--- config.mk ---
export PLATFORM = ihp-sg13g2
export DESIGN_NAME = oflow_fsm_read_flat
export DESIGN_NICKNAME = d
export VERILOG_FILES = /design/src/rtl/oflow_fsm_read_pkg.sv /design/src/rtl/oflow_fsm_read_if.sv /design/src/rtl/oflow_fsm_read.sv /design/src/flat_wrapper.sv
export SDC_FILE = /design/constraint.sdc
export NUM_CORES = 1
export LEC_CHECK = 0
export BUFFER_PORTS_ARGS = -buffer_cell sg13g2_buf_2
export CAP_MARGIN = 30
export CORE_ASPECT_RATIO = 0.9
export CORE_MARGIN = 24
export CORE_UTILIZATION = 58
export DETAILED_ROUTE_END_ITERATION = 10
export GPL_TIMING_DRIVEN = 1
export PLACE_DENSITY = 0.83
export SYNTH_ARGS = -nofsm -noshare
export SYNTH_HDL_FRONTEND = slang
export SYNTH_SLANG_ARGS = --single-unit
--- constraint.sdc ---
create_clock -name clk -period 2.85 [get_ports clk]
set_clock_uncertainty 0.05 [all_clocks]
set_input_delay 0.57 -clock clk [delete_from_list [all_inputs] [get_ports clk]]
set_output_delay 0.57 -clock clk [all_outputs]
set_load 0.02 [all_outputs]
--- src/rtl/oflow_fsm_read_pkg.sv ---
// oflow_fsm_read_pkg: shared widths, history limit, state enum and frame search helper for the oflow read FSM.
package oflow_fsm_read_pkg;
  localparam int TOTAL_FRAME_NUM_WIDTH = 8;
  localparam int NUM_OF_HISTORY_FRAMES_WIDTH = 3;
  localparam int ADDR_WIDTH = 8;
  localparam int OFFSET_WIDTH = 8;
  localparam int MAX_HISTORY = 5;
  typedef enum logic [1:0] {IDLE, READ, DONE} state_t;
  typedef logic [TOTAL_FRAME_NUM_WIDTH-1:0] frame_t;
  typedef logic [NUM_OF_HISTORY_FRAMES_WIDTH-1:0] idx_t;
  typedef logic [ADDR_WIDTH-1:0] addr_t;
  typedef logic [OFFSET_WIDTH-1:0] off_t;
  typedef logic [OFFSET_WIDTH:0] wide_t;
  typedef logic [MAX_HISTORY-1:0][ADDR_WIDTH-1:0] ptrs_t;
  // Lowest non-empty frame index in [from, h); MAX_HISTORY when none is left.
  function automatic idx_t next_frame(ptrs_t ptrs, idx_t h, idx_t from);
    idx_t r;
    r = idx_t'(MAX_HISTORY);
    for (int j = MAX_HISTORY - 1; j >= 0; j--)
      if (idx_t'(j) >= from && idx_t'(j) < h && ptrs[j] != '0) r = idx_t'(j);
    return r;
  endfunction
endpackage

--- src/rtl/oflow_fsm_read_if.sv ---
// oflow_fsm_read_if: start/ready handshake, sweep configuration and line outputs of the oflow read FSM.
interface oflow_fsm_read_if;
  import oflow_fsm_read_pkg::*;
  frame_t frame_num;
  idx_t num_of_history_frames;
  ptrs_t end_pointers;
  logic start_read;
  logic similarity_metric_flag_ready_to_read_new_line;
  logic done_read;
  frame_t frame_to_read;
  off_t offset_0;
  off_t offset_1;
  modport master (
    output frame_num, num_of_history_frames, end_pointers, start_read,
    output similarity_metric_flag_ready_to_read_new_line,
    input done_read, frame_to_read, offset_0, offset_1
  );
  modport slave (
    input frame_num, num_of_history_frames, end_pointers, start_read,
    input similarity_metric_flag_ready_to_read_new_line,
    output done_read, frame_to_read, offset_0, offset_1
  );
endinterface

--- src/rtl/oflow_fsm_read.sv ---
// oflow_fsm_read: walks latched history frames newest-first, two bbox offsets per line, advancing on ready.
// Define OFLOW_FSM_READ_HISTORY_CLAMP_EN to stop the sweep at frame 0 instead of wrapping frame numbers.
module oflow_fsm_read
  import oflow_fsm_read_pkg::*;
(
  input logic clk,
  input logic reset_N,
  oflow_fsm_read_if.slave bus
);
  state_t state;
  logic load, done, more;
  frame_t fn, ftr;
  idx_t h, h_lim, h_in, k, cand_k;
  ptrs_t ep;
  off_t off0, off1;
  wide_t nxt_o, cur_n;
  assign h_lim = (bus.num_of_history_frames > idx_t'(MAX_HISTORY)) ? idx_t'(MAX_HISTORY) : bus.num_of_history_frames;
`ifdef OFLOW_FSM_READ_HISTORY_CLAMP_EN
  assign h_in = (bus.frame_num < frame_t'(h_lim)) ? idx_t'(bus.frame_num) : h_lim;
`else
  assign h_in = h_lim;
`endif
  assign cur_n = wide_t'(ep[k]);
  assign nxt_o = wide_t'(off0) + wide_t'(2);
  assign more = nxt_o < cur_n;
  // The load cycle after start searches from frame 0; afterwards from the frame after the current one.
  assign cand_k = next_frame(ep, h, load ? idx_t'(0) : k + idx_t'(1));
  assign bus.done_read = done;
  assign bus.frame_to_read = ftr;
  assign bus.offset_0 = off0;
  assign bus.offset_1 = off1;
  always_ff @(posedge clk or posedge reset_N)
    if (reset_N) begin
      state <= IDLE;
      load <= 1'b0;
      done <= 1'b0;
      fn <= '0;
      h <= '0;
      k <= '0;
      ep <= '0;
      ftr <= '0;
      off0 <= '0;
      off1 <= '0;
    end else begin
      case (state)
        IDLE: if (bus.start_read) begin
          state <= READ;
          load <= 1'b1;
          fn <= bus.frame_num;
          h <= h_in;
          ep <= bus.end_pointers;
        end
        READ: if (load || bus.similarity_metric_flag_ready_to_read_new_line) begin
          load <= 1'b0;
          if (!load && more) begin
            off0 <= off_t'(nxt_o);
            off1 <= (nxt_o + wide_t'(1) < cur_n) ? off_t'(nxt_o + wide_t'(1)) : off_t'(nxt_o);
          end else if (cand_k != idx_t'(MAX_HISTORY)) begin
            k <= cand_k;
            ftr <= fn - frame_t'(1) - frame_t'(cand_k);
            off0 <= '0;
            off1 <= off_t'(ep[cand_k] > addr_t'(1));
          end else begin
            state <= DONE;
            done <= 1'b1;
            ftr <= '0;
            off0 <= '0;
            off1 <= '0;
          end
        end
        DONE: begin
          state <= IDLE;
          done <= 1'b0;
        end
        default: state <= IDLE;
      endcase
    end
endmodule

--- src/flat_wrapper.sv ---
// flat-port wrapper written by rule: the top's interface ports become plain ports
module oflow_fsm_read_flat import oflow_fsm_read_pkg::*;
  (clk, reset_N, bus_frame_num, bus_num_of_history_frames, bus_end_pointers, bus_start_read, bus_similarity_metric_flag_ready_to_read_new_line, bus_done_read, bus_frame_to_read, bus_offset_0, bus_offset_1);
  oflow_fsm_read_if bus_i ();
  input logic clk;
  input logic reset_N;
  input wire logic [$bits(bus_i.frame_num)-1:0] bus_frame_num;
  input wire logic [$bits(bus_i.num_of_history_frames)-1:0] bus_num_of_history_frames;
  input wire logic [$bits(bus_i.end_pointers)-1:0] bus_end_pointers;
  input wire logic [$bits(bus_i.start_read)-1:0] bus_start_read;
  input wire logic [$bits(bus_i.similarity_metric_flag_ready_to_read_new_line)-1:0] bus_similarity_metric_flag_ready_to_read_new_line;
  output wire logic [$bits(bus_i.done_read)-1:0] bus_done_read;
  output wire logic [$bits(bus_i.frame_to_read)-1:0] bus_frame_to_read;
  output wire logic [$bits(bus_i.offset_0)-1:0] bus_offset_0;
  output wire logic [$bits(bus_i.offset_1)-1:0] bus_offset_1;
  assign bus_i.frame_num = bus_frame_num;
  assign bus_i.num_of_history_frames = bus_num_of_history_frames;
  assign bus_i.end_pointers = bus_end_pointers;
  assign bus_i.start_read = bus_start_read;
  assign bus_i.similarity_metric_flag_ready_to_read_new_line = bus_similarity_metric_flag_ready_to_read_new_line;
  assign bus_done_read = bus_i.done_read;
  assign bus_frame_to_read = bus_i.frame_to_read;
  assign bus_offset_0 = bus_i.offset_0;
  assign bus_offset_1 = bus_i.offset_1;
  oflow_fsm_read u_core (.clk(clk), .reset_N(reset_N), .bus(bus_i));
endmodule
# Yosys cells after proc, flatten, opt, wreduce, memory -nomap -nowiden

Index checks and enable logic that the tools add are counted.

Logic and storage cells: 99
Output and inout bits: 25
Bits in registers: 82

Bitwise logic cells: 1
$add $sub $neg: 5
Order comparisons: 16
Multiplexer cells: 28
Reductions and logical operators: 28
Equal/unequal tests: 7

Operators by type and width:

| cell                                                                                | count |
|---|---|
| 8-bit binary-select mux with 3-bit select                                           | 2 |
| 8-bit 2-to-1 mux                                                                    | 6 |
| 8-bit nonzero test                                                                  | 5 |
| 9-bit by 8-bit < comparator with 1-bit output                                       | 2 |
| 3-bit 2-to-1 mux                                                                    | 6 |
| 4-bit AND reduction                                                                 | 3 |
| 1-bit logical AND                                                                   | 11 |
| 8-bit by 2-bit adder with 9-bit output (second input constant)                      | 1 |
| 9-bit by 1-bit adder with 9-bit output (second input constant)                      | 1 |
| 8-bit by 1-bit greater-than comparator with 1-bit output (second input constant)    | 1 |
| 3-bit by 4-bit < comparator with 1-bit output (second input constant)               | 2 |
| 2-bit 2-to-1 mux                                                                    | 4 |
| 8-bit by 1-bit subtractor with 8-bit output (second input constant)                 | 1 |
| 8-bit by 3-bit subtractor with 8-bit output                                         | 1 |
| 1-bit 2-to-1 mux                                                                    | 7 |
| 1-bit by 3-bit greater-or-equal comparator with 1-bit output (first input constant) | 2 |
| 2-bit by 3-bit greater-or-equal comparator with 1-bit output (first input constant) | 2 |
| 1-bit by 3-bit < comparator with 1-bit output (first input constant)                | 2 |
| 2-bit by 3-bit < comparator with 1-bit output (first input constant)                | 2 |
| 2-bit inequality test (second input constant)                                       | 3 |
| 3-bit AND reduction                                                                 | 2 |
| 1-bit case mux with 2 select lines                                                  | 2 |
| 2-bit case mux with 2 select lines                                                  | 1 |
| 2-bit AND reduction                                                                 | 2 |
| 13 further kinds                                                                    | 14 |

# Depth between registers and ports, before layout

Gate-level depths: netlist of run 1.

Depth in word-level cells: 15
Depth in mapped cells: 13
Gate-level depth less buffers: 8

# Worst setup path before layout of run 1

Ideal clock, no wire load.

Path type: register -> register
From: reg u_core.k[0]
To: reg u_core.done, in the netlist u_core.bus.done_read
Data arrival time: 1.598 ns
Stages on the path, launching flop included: 13
Library setup time: 0.138 ns
Path buffers: 5
Slack: 1.064 ns
Cell sequence: dfrbpq_1 > buf_16 > buf_4 > mux2_1 > a221oi_1 > buf_1 > a21oi_1 > a221oi_1 > a21o_1 > buf_8 > nand3_1 > buf_8 > a221oi_1

Cells in the longest elaborated chain, start to end: 13

RTL lines:

| element                                | RTL line                 | text |
|---|---|---|
| start, declared                        | oflow_fsm_read.sv:13     | `idx_t h, h_lim, h_in, k, cand_k;` |
| start signal, assigned                 | oflow_fsm_read.sv:59     | `k <= cand_k;` |
| 3-bit by 1-bit adder with 3-bit output | oflow_fsm_read.sv:27     | `assign cand_k = next_frame(ep, h, load ? idx_t'(0) : k + idx_t'(1));` |
| 3-bit 2-to-1 mux                       | oflow_fsm_read.sv:27     |  |
| 3-bit greater-or-equal comparator      | oflow_fsm_read_pkg.sv:20 | `if (idx_t'(j) >= from && idx_t'(j) < h && ptrs[j] != '0) r = idx_t'(j);` |
| 1-bit logical AND (2 in series)        | oflow_fsm_read_pkg.sv:20 |  |
| 1-bit 2-to-1 mux                       | oflow_fsm_read_pkg.sv:20 |  |
| 3-bit 2-to-1 mux (4 in series)         | oflow_fsm_read_pkg.sv:20 |  |
| 3-bit inequality test                  | oflow_fsm_read.sv:58     | `end else if (cand_k != idx_t'(MAX_HISTORY)) begin` |
| 2-bit inequality test (no line)        | --                       |  |
| 4-bit AND reduction (no line) (*)      | --                       |  |
| end signal, assigned                   | oflow_fsm_read.sv:36     | `done <= 1'b0;` |
| end signal, assigned                   | oflow_fsm_read.sv:65     | `done <= 1'b1;` |
| end signal, assigned                   | oflow_fsm_read.sv:73     | `done <= 1'b0;` |
| end, declared                          | oflow_fsm_read.sv:11     | `logic load, done, more;` |

Every way passes the cells marked *; elsewhere a longest branch is shown, timed or not. The select of a mux whose other input is x is not followed.
A chain may end at the register's enable or synchronous reset.

# Worst setup path in the final report of run 1

From: reg u_core.k[0]
To: reg u_core.off1[0], in the netlist u_core.bus.offset_1[0]

Cells in the longest elaborated chain, start to end: 15

RTL lines:

| element                                                  | RTL line                 | text |
|---|---|---|
| 3-bit by 1-bit adder with 3-bit output                   | oflow_fsm_read.sv:27     |  |
| 3-bit 2-to-1 mux                                         | oflow_fsm_read.sv:27     |  |
| 3-bit greater-or-equal comparator                        | oflow_fsm_read_pkg.sv:20 |  |
| 1-bit logical AND (2 in series)                          | oflow_fsm_read_pkg.sv:20 |  |
| 1-bit 2-to-1 mux                                         | oflow_fsm_read_pkg.sv:20 |  |
| 3-bit 2-to-1 mux (4 in series)                           | oflow_fsm_read_pkg.sv:20 |  |
| 8-bit binary-select mux with 3-bit select                | oflow_fsm_read.sv:62     | `off1 <= off_t'(ep[cand_k] > addr_t'(1));` |
| 8-bit 2-to-1 mux (implied by the code)                   | oflow_fsm_read.sv:62     |  |
| 8-bit by 1-bit greater-than comparator with 1-bit output | oflow_fsm_read.sv:62     |  |
| 1-bit 2-to-1 mux                                         | oflow_fsm_read.sv:58     |  |
| 8-bit 2-to-1 mux (*)                                     | oflow_fsm_read.sv:55     | `if (!load && more) begin` |
| end signal, assigned                                     | oflow_fsm_read.sv:57     | `off1 <= (nxt_o + wide_t'(1) < cur_n) ? off_t'(nxt_o + wide_t'(1)) : off_t'(nxt_o);` |
| end signal, assigned                                     | oflow_fsm_read.sv:62     |  |
| end, declared                                            | oflow_fsm_read.sv:15     | `off_t off0, off1;` |

Marked as above.

==> results.md, run 1 <==
- Worst Hold Class: reg -> reg
- Antenna violations before repair: 0
- Area grow syn2layout: 12.1%
- Wirelength per Cell: 28.3 µm
- Switch Pwr: about 2.0 mW
- Most common cell in the netlist: dfrbpq_1
- RSZ-0062 raised after global routing: no
- Final Power: 5.91 mW
- Detail Route Antenna Nets: 0
- Post-DR vias/cell: 6.75
- Maximum vdd drop: 0.00941 V
- Avg Cell Area, Syn: 17.5 µm²
- DPL Wire Length: 14.0 mm
- Worst setup SP type: register
- CTS sink cnt: 81
- Yosys cell types: 33
- LEAKAGE: roughly 360 nW
- Slew Viols, Final: 0
- Final hold slack: 0.235 ns
- Post-synthesis sequential area ratio: 0.457
- Critical Path Fanout Max: 7
- Post_cts resized: 0
- Via count: around 4200
- First-pass GRT wire length: 27.5 mm
- IO Pins: 80
- Vias in the first global route: 4262
- Post-Syn Area: 0.00868 mm²
- Initial core utilization: 0.595
- Comb power frac: 0.430
- Crit end category: register
- WS Path Type: reg -> reg
- Synth cell count leaders: dfrbpq_1, mux2_1, a21oi_1
- Largest net degree at the start of global routing: 17
- Crit path capture: u_core.bus.offset_1[0]
- Setup Fix Bufs, Post-CTS: 0
- Slowest cell on the critical path: a221oi_1
- Seq pwr share: 0.443
- CP max stage delay: 0.27 ns
- Remaining DRCs: 0
- Top cells by area, synth: dfrbpq_1, mux2_1, a21oi_1
- DIE AREA: 0.0290 mm²
- R2R cell count: 12
- Clk pin slew, worst setup/hold paths: about 0.040 ns
- GRT Overall Usage: 0.0831
- Highest Clock Rate: around 400 MHz
- Height of the chip: 164 µm
- Final setup TNS: 0 ns
- # rows: 30
- Finish-stage setup viols: 0
- Worst EP required: 3.01 ns
- Detailed Route Iter0 Violations: 327
- Clock network power share: 0.127
- GPL Wtd Cong: 0.512
- CTS H-tree depth: 4
- Share of cells above drive strength 1: 0.166
- Hold Buf Count CTS: 0
- Minimum clock period: 2.44 ns
- Final WS setup: ~0.41 ns
- Max-fanout violation count: 1
- Sw Ratio: 0.339
- Syn Nets: 552
- Top_reg_cell synth: dfrbpq_1
- Pwr Density: about 610 mW/mm²
- Num CTS Buffers: 17
- Fin. Hold Viols: 0
- Post-synth top area share: 0.457
- Die X: 177 µm
- Fillers: between 700 and 800
- Pre-antenna DRT Iters: 5
- Slew HR: 0.834
- Failing checks: fanout limit
- Tap cells: 0
- Grt ovf: 0
- Root buffer cell: buf_4
- Overall routed net length: 17.4 mm
- Pint: 3.91 mW
- Count of warnings emitted by yosys: 1
- CP startpoint: u_core.k[0]
- Worst Path Arrival: 2.59 ns
- Post-Syn Instances: 497
- FF-to-FF Start: u_core.k[0]
- Nets: 658
- Yosys reg bits: 81
- Port bufs: 78
- RR Endpoint: u_core.bus.offset_1[0]
- Latest clock arrival within the worst-skew pair: 0.35 ns
- Critical-path cell list: buf_2, buf_1, mux2_1, and2_1, a221oi_1, a21oi_1, a221oi_1, a21o_1, buf_1, and2_1, buf_1, a221oi_1
- Slew @ Worst Pin: 0.417 ns
- Crit share post-route: 0.856
- Synth area leader: dfrbpq_1
- Place WS: 0.443 ns
- CTS tree: done
- Clock buffer depth: 2
- Core area: 0.0146 mm²
- Max-cap violation count: 0
- Status: finished with violations
- R2r setup slk: around 0.41 ns
- Ant diodes: 0
## layout by cell type, fill, tap and decap left out, drive strengths merged, types with 15 or more instances in the layout
cell type  instances
buf              140
dfrbpq            81
mux2              76
a21oi             37
inv               35
nand2             34
o21ai             34
nor2              29
nand3             19
and2              18
a21o              17
a221oi            15
a22oi             15
## how the worst min path moves through the flow
stage	cells past startpoint	to	slack (ns)	startpoint
global placement	2	u_core.bus.offset_1[6]	0.23	u_core.bus.offset_1[6]
detailed placement	2	u_core.bus.offset_1[1]	0.23	u_core.bus.offset_1[1]
global route	2	u_core.bus.offset_1[3]	0.26	u_core.bus.offset_1[3]
CTS	2	u_core.bus.offset_1[1]	0.24	u_core.bus.offset_1[1]
finish	2	u_core.bus.offset_1[1]	0.23	u_core.bus.offset_1[1]
floorplan	1	u_core.bus.done_read	0.24	u_core.state[1]
## stage by stage
| step | instance area (µm²) | instances | utilization |
|---|---|---|---|
| after floorplan | 8680 | 497 | - |
| after global placement | 9250 | 584 | 0.634 |
| after detailed placement | 9250 | 584 | 0.634 |
| after CTS | 9730 | 616 | 0.667 |
| after global routing | 9730 | 616 | 0.667 |
| final | 9730 | 616 | 0.667 |
## power groups by stage
stage	registers [mW]	logic (mW)	clock network (mW)
floorplan	2.56	2.20	0
global placement	2.62	2.42	0
detailed placement	2.64	2.50	0
CTS	2.62	2.51	0.762
global route	2.68	2.80	0.813
finish	2.62	2.54	0.751
## layer usage
metal	part of all wire	up-vias	wire length (µm)	track usage
Metal1	-	2087	-	-
Metal2	0.50	1904	8650	0.210
Metal3	0.45	169	7900	0.132
Metal4	0.049	0	861	0
Metal5	0	-	0	0
## layout make-up
cell class	count	area [µm²]	share of cell area
flip-flops and latches	81	3970	0.408
repair buffers	123	1040	0.107
clock inverters	15	81.6	0.00840
multi-input cells	359	4130	0.424
inverters	20	109	0.0112
clock buffers	17	392	0.0403
tie cells	1	7.26	0.000746
## state kept, by name (all words and copies together), names as in the netlist, 2 cells and up
signal / count
u_core.k: 3
u_core.bus.offset_1: 8
u_core.fn: 8
u_core.bus.frame_to_read: 8
u_core.state: 2
u_core.h: 3
u_core.ep: 40
u_core.bus.offset_0: 7
## cells by family (layout without fill, tap and decap cells)
group                  Yosys count  count (layout)  synth area share
other                            1               1          0.000836
AO/OA/AOI/OAI                  118             118             0.143
multiplexers                    76              76             0.159
AND/OR/NAND/NOR                162             162             0.169
buffers and inverters           56             175            0.0665
flip-flops                      81              81             0.457
XOR/XNOR                         3               3           0.00502
## worst max-delay path, delay by kind of cell (launching register included)
kind                   cells  cell delay (ns)
multiplexers               1             0.21
flip-flops                 1             0.25
buffers and inverters      4             0.66
AO/OA/AOI/OAI              5             0.86
AND/OR/NAND/NOR            2             0.28
No activity file was read; power rests on OpenSTA's default activity.
==> run 2: changes to the inputs <==
--- a/config.mk
+++ b/config.mk
@@ -7,7 +7,6 @@
 export LEC_CHECK = 0
 export BUFFER_PORTS_ARGS = -buffer_cell sg13g2_buf_2
 export CAP_MARGIN = 30
-export CORE_ASPECT_RATIO = 0.9
 export CORE_MARGIN = 24
 export CORE_UTILIZATION = 58
 export DETAILED_ROUTE_END_ITERATION = 10
==> run 2 against run 1 <==
The run still ends with fanout limit unresolved; via count rose by 0.36%; hold slack lost 0.0021 ns; non-clock buffer count did not move; sequential power hardly changed; clock-buffer cell count is the same; worst setup slack got worse by 0.12 ns; highest routed layer unchanged.
==> results.md, run 2 (same netlist as run 1, synthesis figures left out) <==
- IO Pins: 80
- Finish-stage setup viols: 0
- Latest clock arrival within the worst-skew pair: 0.34 ns
- Status: finished with violations
- Slew @ Worst Pin: between 0.4 and 0.5 ns
- Worst Hold Class: reg -> reg
- Root buffer cell: buf_4
- Sw Ratio: 0.344
- Place WS: 0.365 ns
- DIE AREA: 0.0290 mm²
- Worst setup SP type: register
- WL Metal3: 7.72 mm
- LEAKAGE: between 300 and 400 nW
- Fin. Hold Viols: 0
- DPL Wire Length: 13.9 mm
- Largest net degree at the start of global routing: 17
- Metal2 wire length: 9.16 mm
- CTS sink cnt: 81
- R2R cell count: 12
- Detailed Route Iter0 Violations: about 310
- Fillers: 669
- Largest Register: u_core.ep
- Detail Route Antenna Nets: 0
- Core area: 0.0143 mm²
- Wirelength per Cell: around 29 µm
- Setup Fix Bufs, Post-CTS: 0
- Initial core utilization: 0.607
- GRT Overall Usage: 0.0828
- Worst EP required: 3.01 ns
- Crit share post-route: 0.897
- Slew HR: 0.833
- Most frequent cells in the layout: dfrbpq_1, buf_2, mux2_1
- Post-DR vias/cell: between 6 and 7
- Post-layout util: 0.680
- CTS tree: done
- Clk pin slew, worst setup/hold paths: 0.04 ns
- Pint: 3.91 mW
- Pre-antenna DRT Iters: 4
- Slew Viols, Final: 0
- Final hold slack: 0.233 ns
- Comb power frac: 0.434
- Cells after DPL: just under 600
- Port bufs: 78
- First-pass GRT wire length: 27.4 mm
- Vias in the first global route: 4206
- Switch Pwr: a little over 2 mW
- Area grow syn2layout: 12.0%
- Height of the chip: 170 µm
- Antenna violations before repair: 0
- Highest Clock Rate: 391 MHz
- Tap cells: 0
- Hold Buf Count CTS: 0
- # rows: 31
- Clock network power share: 0.126
- Seq pwr share: 0.440
- Share of cells above drive strength 1: 0.161
- RSZ-0062 raised after global routing: no
- CTS H-tree depth: 4
- Post-Layout Cell Count: 616
- Critical Path Fanout Max: 8
- Minimum clock period: 2.56 ns
- Failing checks: fanout limit
- Max-fanout violation count: 1
- Nets: 658
- Most common cell after layout, fill and taps aside: dfrbpq_1
- Via count: 4175
- Max reg flops: 40
- GPL Wtd Cong: 0.499
- Metal4 routed WL: about 720 µm
- Clock buffer depth: 2
- Final setup TNS: 0 ns
- Grt ovf: 0
- Max-cap violation count: 0
- Crit end category: register
- Hold path depth: 2
- Post_cts resized: 0
- Pwr Density: around 600 mW/mm²
- Worst Path Arrival: 2.72 ns
- Maximum vdd drop: 0.0102 V
- Ant diodes: 0
- Num CTS Buffers: 17
- Die X: ~170 µm
- WS Path Type: reg -> reg
- Final WS setup: 0.293 ns
- Remaining DRCs: 0
- Overall routed net length: 17.6 mm
run 2: cell types whose count changed in the layout (fill, tap and decap cells not counted):
cell	delta
buf_2	-3
buf_1	+3
run 2: layout make-up:
| cell class | instances | area, µm² | area share |
|---|---|---|---|
| tie | 1 | 7.26 | 0.000747 |
| clock buffer | 17 | 392 | 0.0403 |
| sequential | 81 | 3970 | 0.408 |
| clock inverter | 15 | 81.6 | 0.00840 |
| timing repair buffer | 123 | 1040 | 0.107 |
| multi-input combinational | 359 | 4130 | 0.424 |
| inverter | 20 | 109 | 0.0112 |
run 2: final timing paths:
path	from	endpoint	slack (ns)
max	u_core.k[0]	u_core.bus.offset_1[1]	0.29
min	u_core.bus.offset_1[6]	u_core.bus.offset_1[6]	0.23
max reg2reg	u_core.k[0]	u_core.bus.offset_1[1]	0.29
min reg2reg	u_core.bus.offset_1[6]	u_core.bus.offset_1[6]	0.23
max in group asynchronous	reset_N	u_core.bus.offset_1[3]	1.55
min in group asynchronous	reset_N	u_core.ep[10]	0.59
run 2: power by group through the flow:
| stage | sequential, mW | combinational (mW) | clock (mW) |
|---|---|---|---|
| 2_1_floorplan | 2.56 | 2.20 | 0 |
| 3_3_place_gp | 2.62 | 2.44 | 0 |
| 3_5_place_dp | 2.63 | 2.53 | 0 |
| 4_1_cts | 2.62 | 2.56 | 0.762 |
| 5_1_grt | 2.68 | 2.83 | 0.808 |
| 6_report | 2.62 | 2.59 | 0.749 |
run 2: metrics by stage:
step	area, µm²	power, mW
floorplan	8680	4.75
global placement	9250	5.05
detailed placement	9250	5.16
CTS	9720	5.94
global route	9720	6.32
finish	9720	5.96
run 2: routing by layer:
| layer | GRT usage | vias to the layer above | share of wire |
|---|---|---|---|
| Metal5 | 0 | - | 0 |
| Metal4 | 0.00109 | 0 | 0.041 |
| Metal3 | 0.128 | 132 | 0.44 |
| Metal2 | 0.211 | 1958 | 0.52 |
| Metal1 | - | 2085 | - |
run 2: critical path, cell delays in order (launching register included):
cell	delay (ns)
dfrbpq_1	0.21
buf_1	0.18
buf_1	0.23
mux2_1	0.22
a221oi_1	0.30
o21ai_1	0.13
a21oi_1	0.13
nor2_1	0.09
a22oi_1	0.19
buf_1	0.20
and2_1	0.17
buf_1	0.21
o21ai_1	0.12
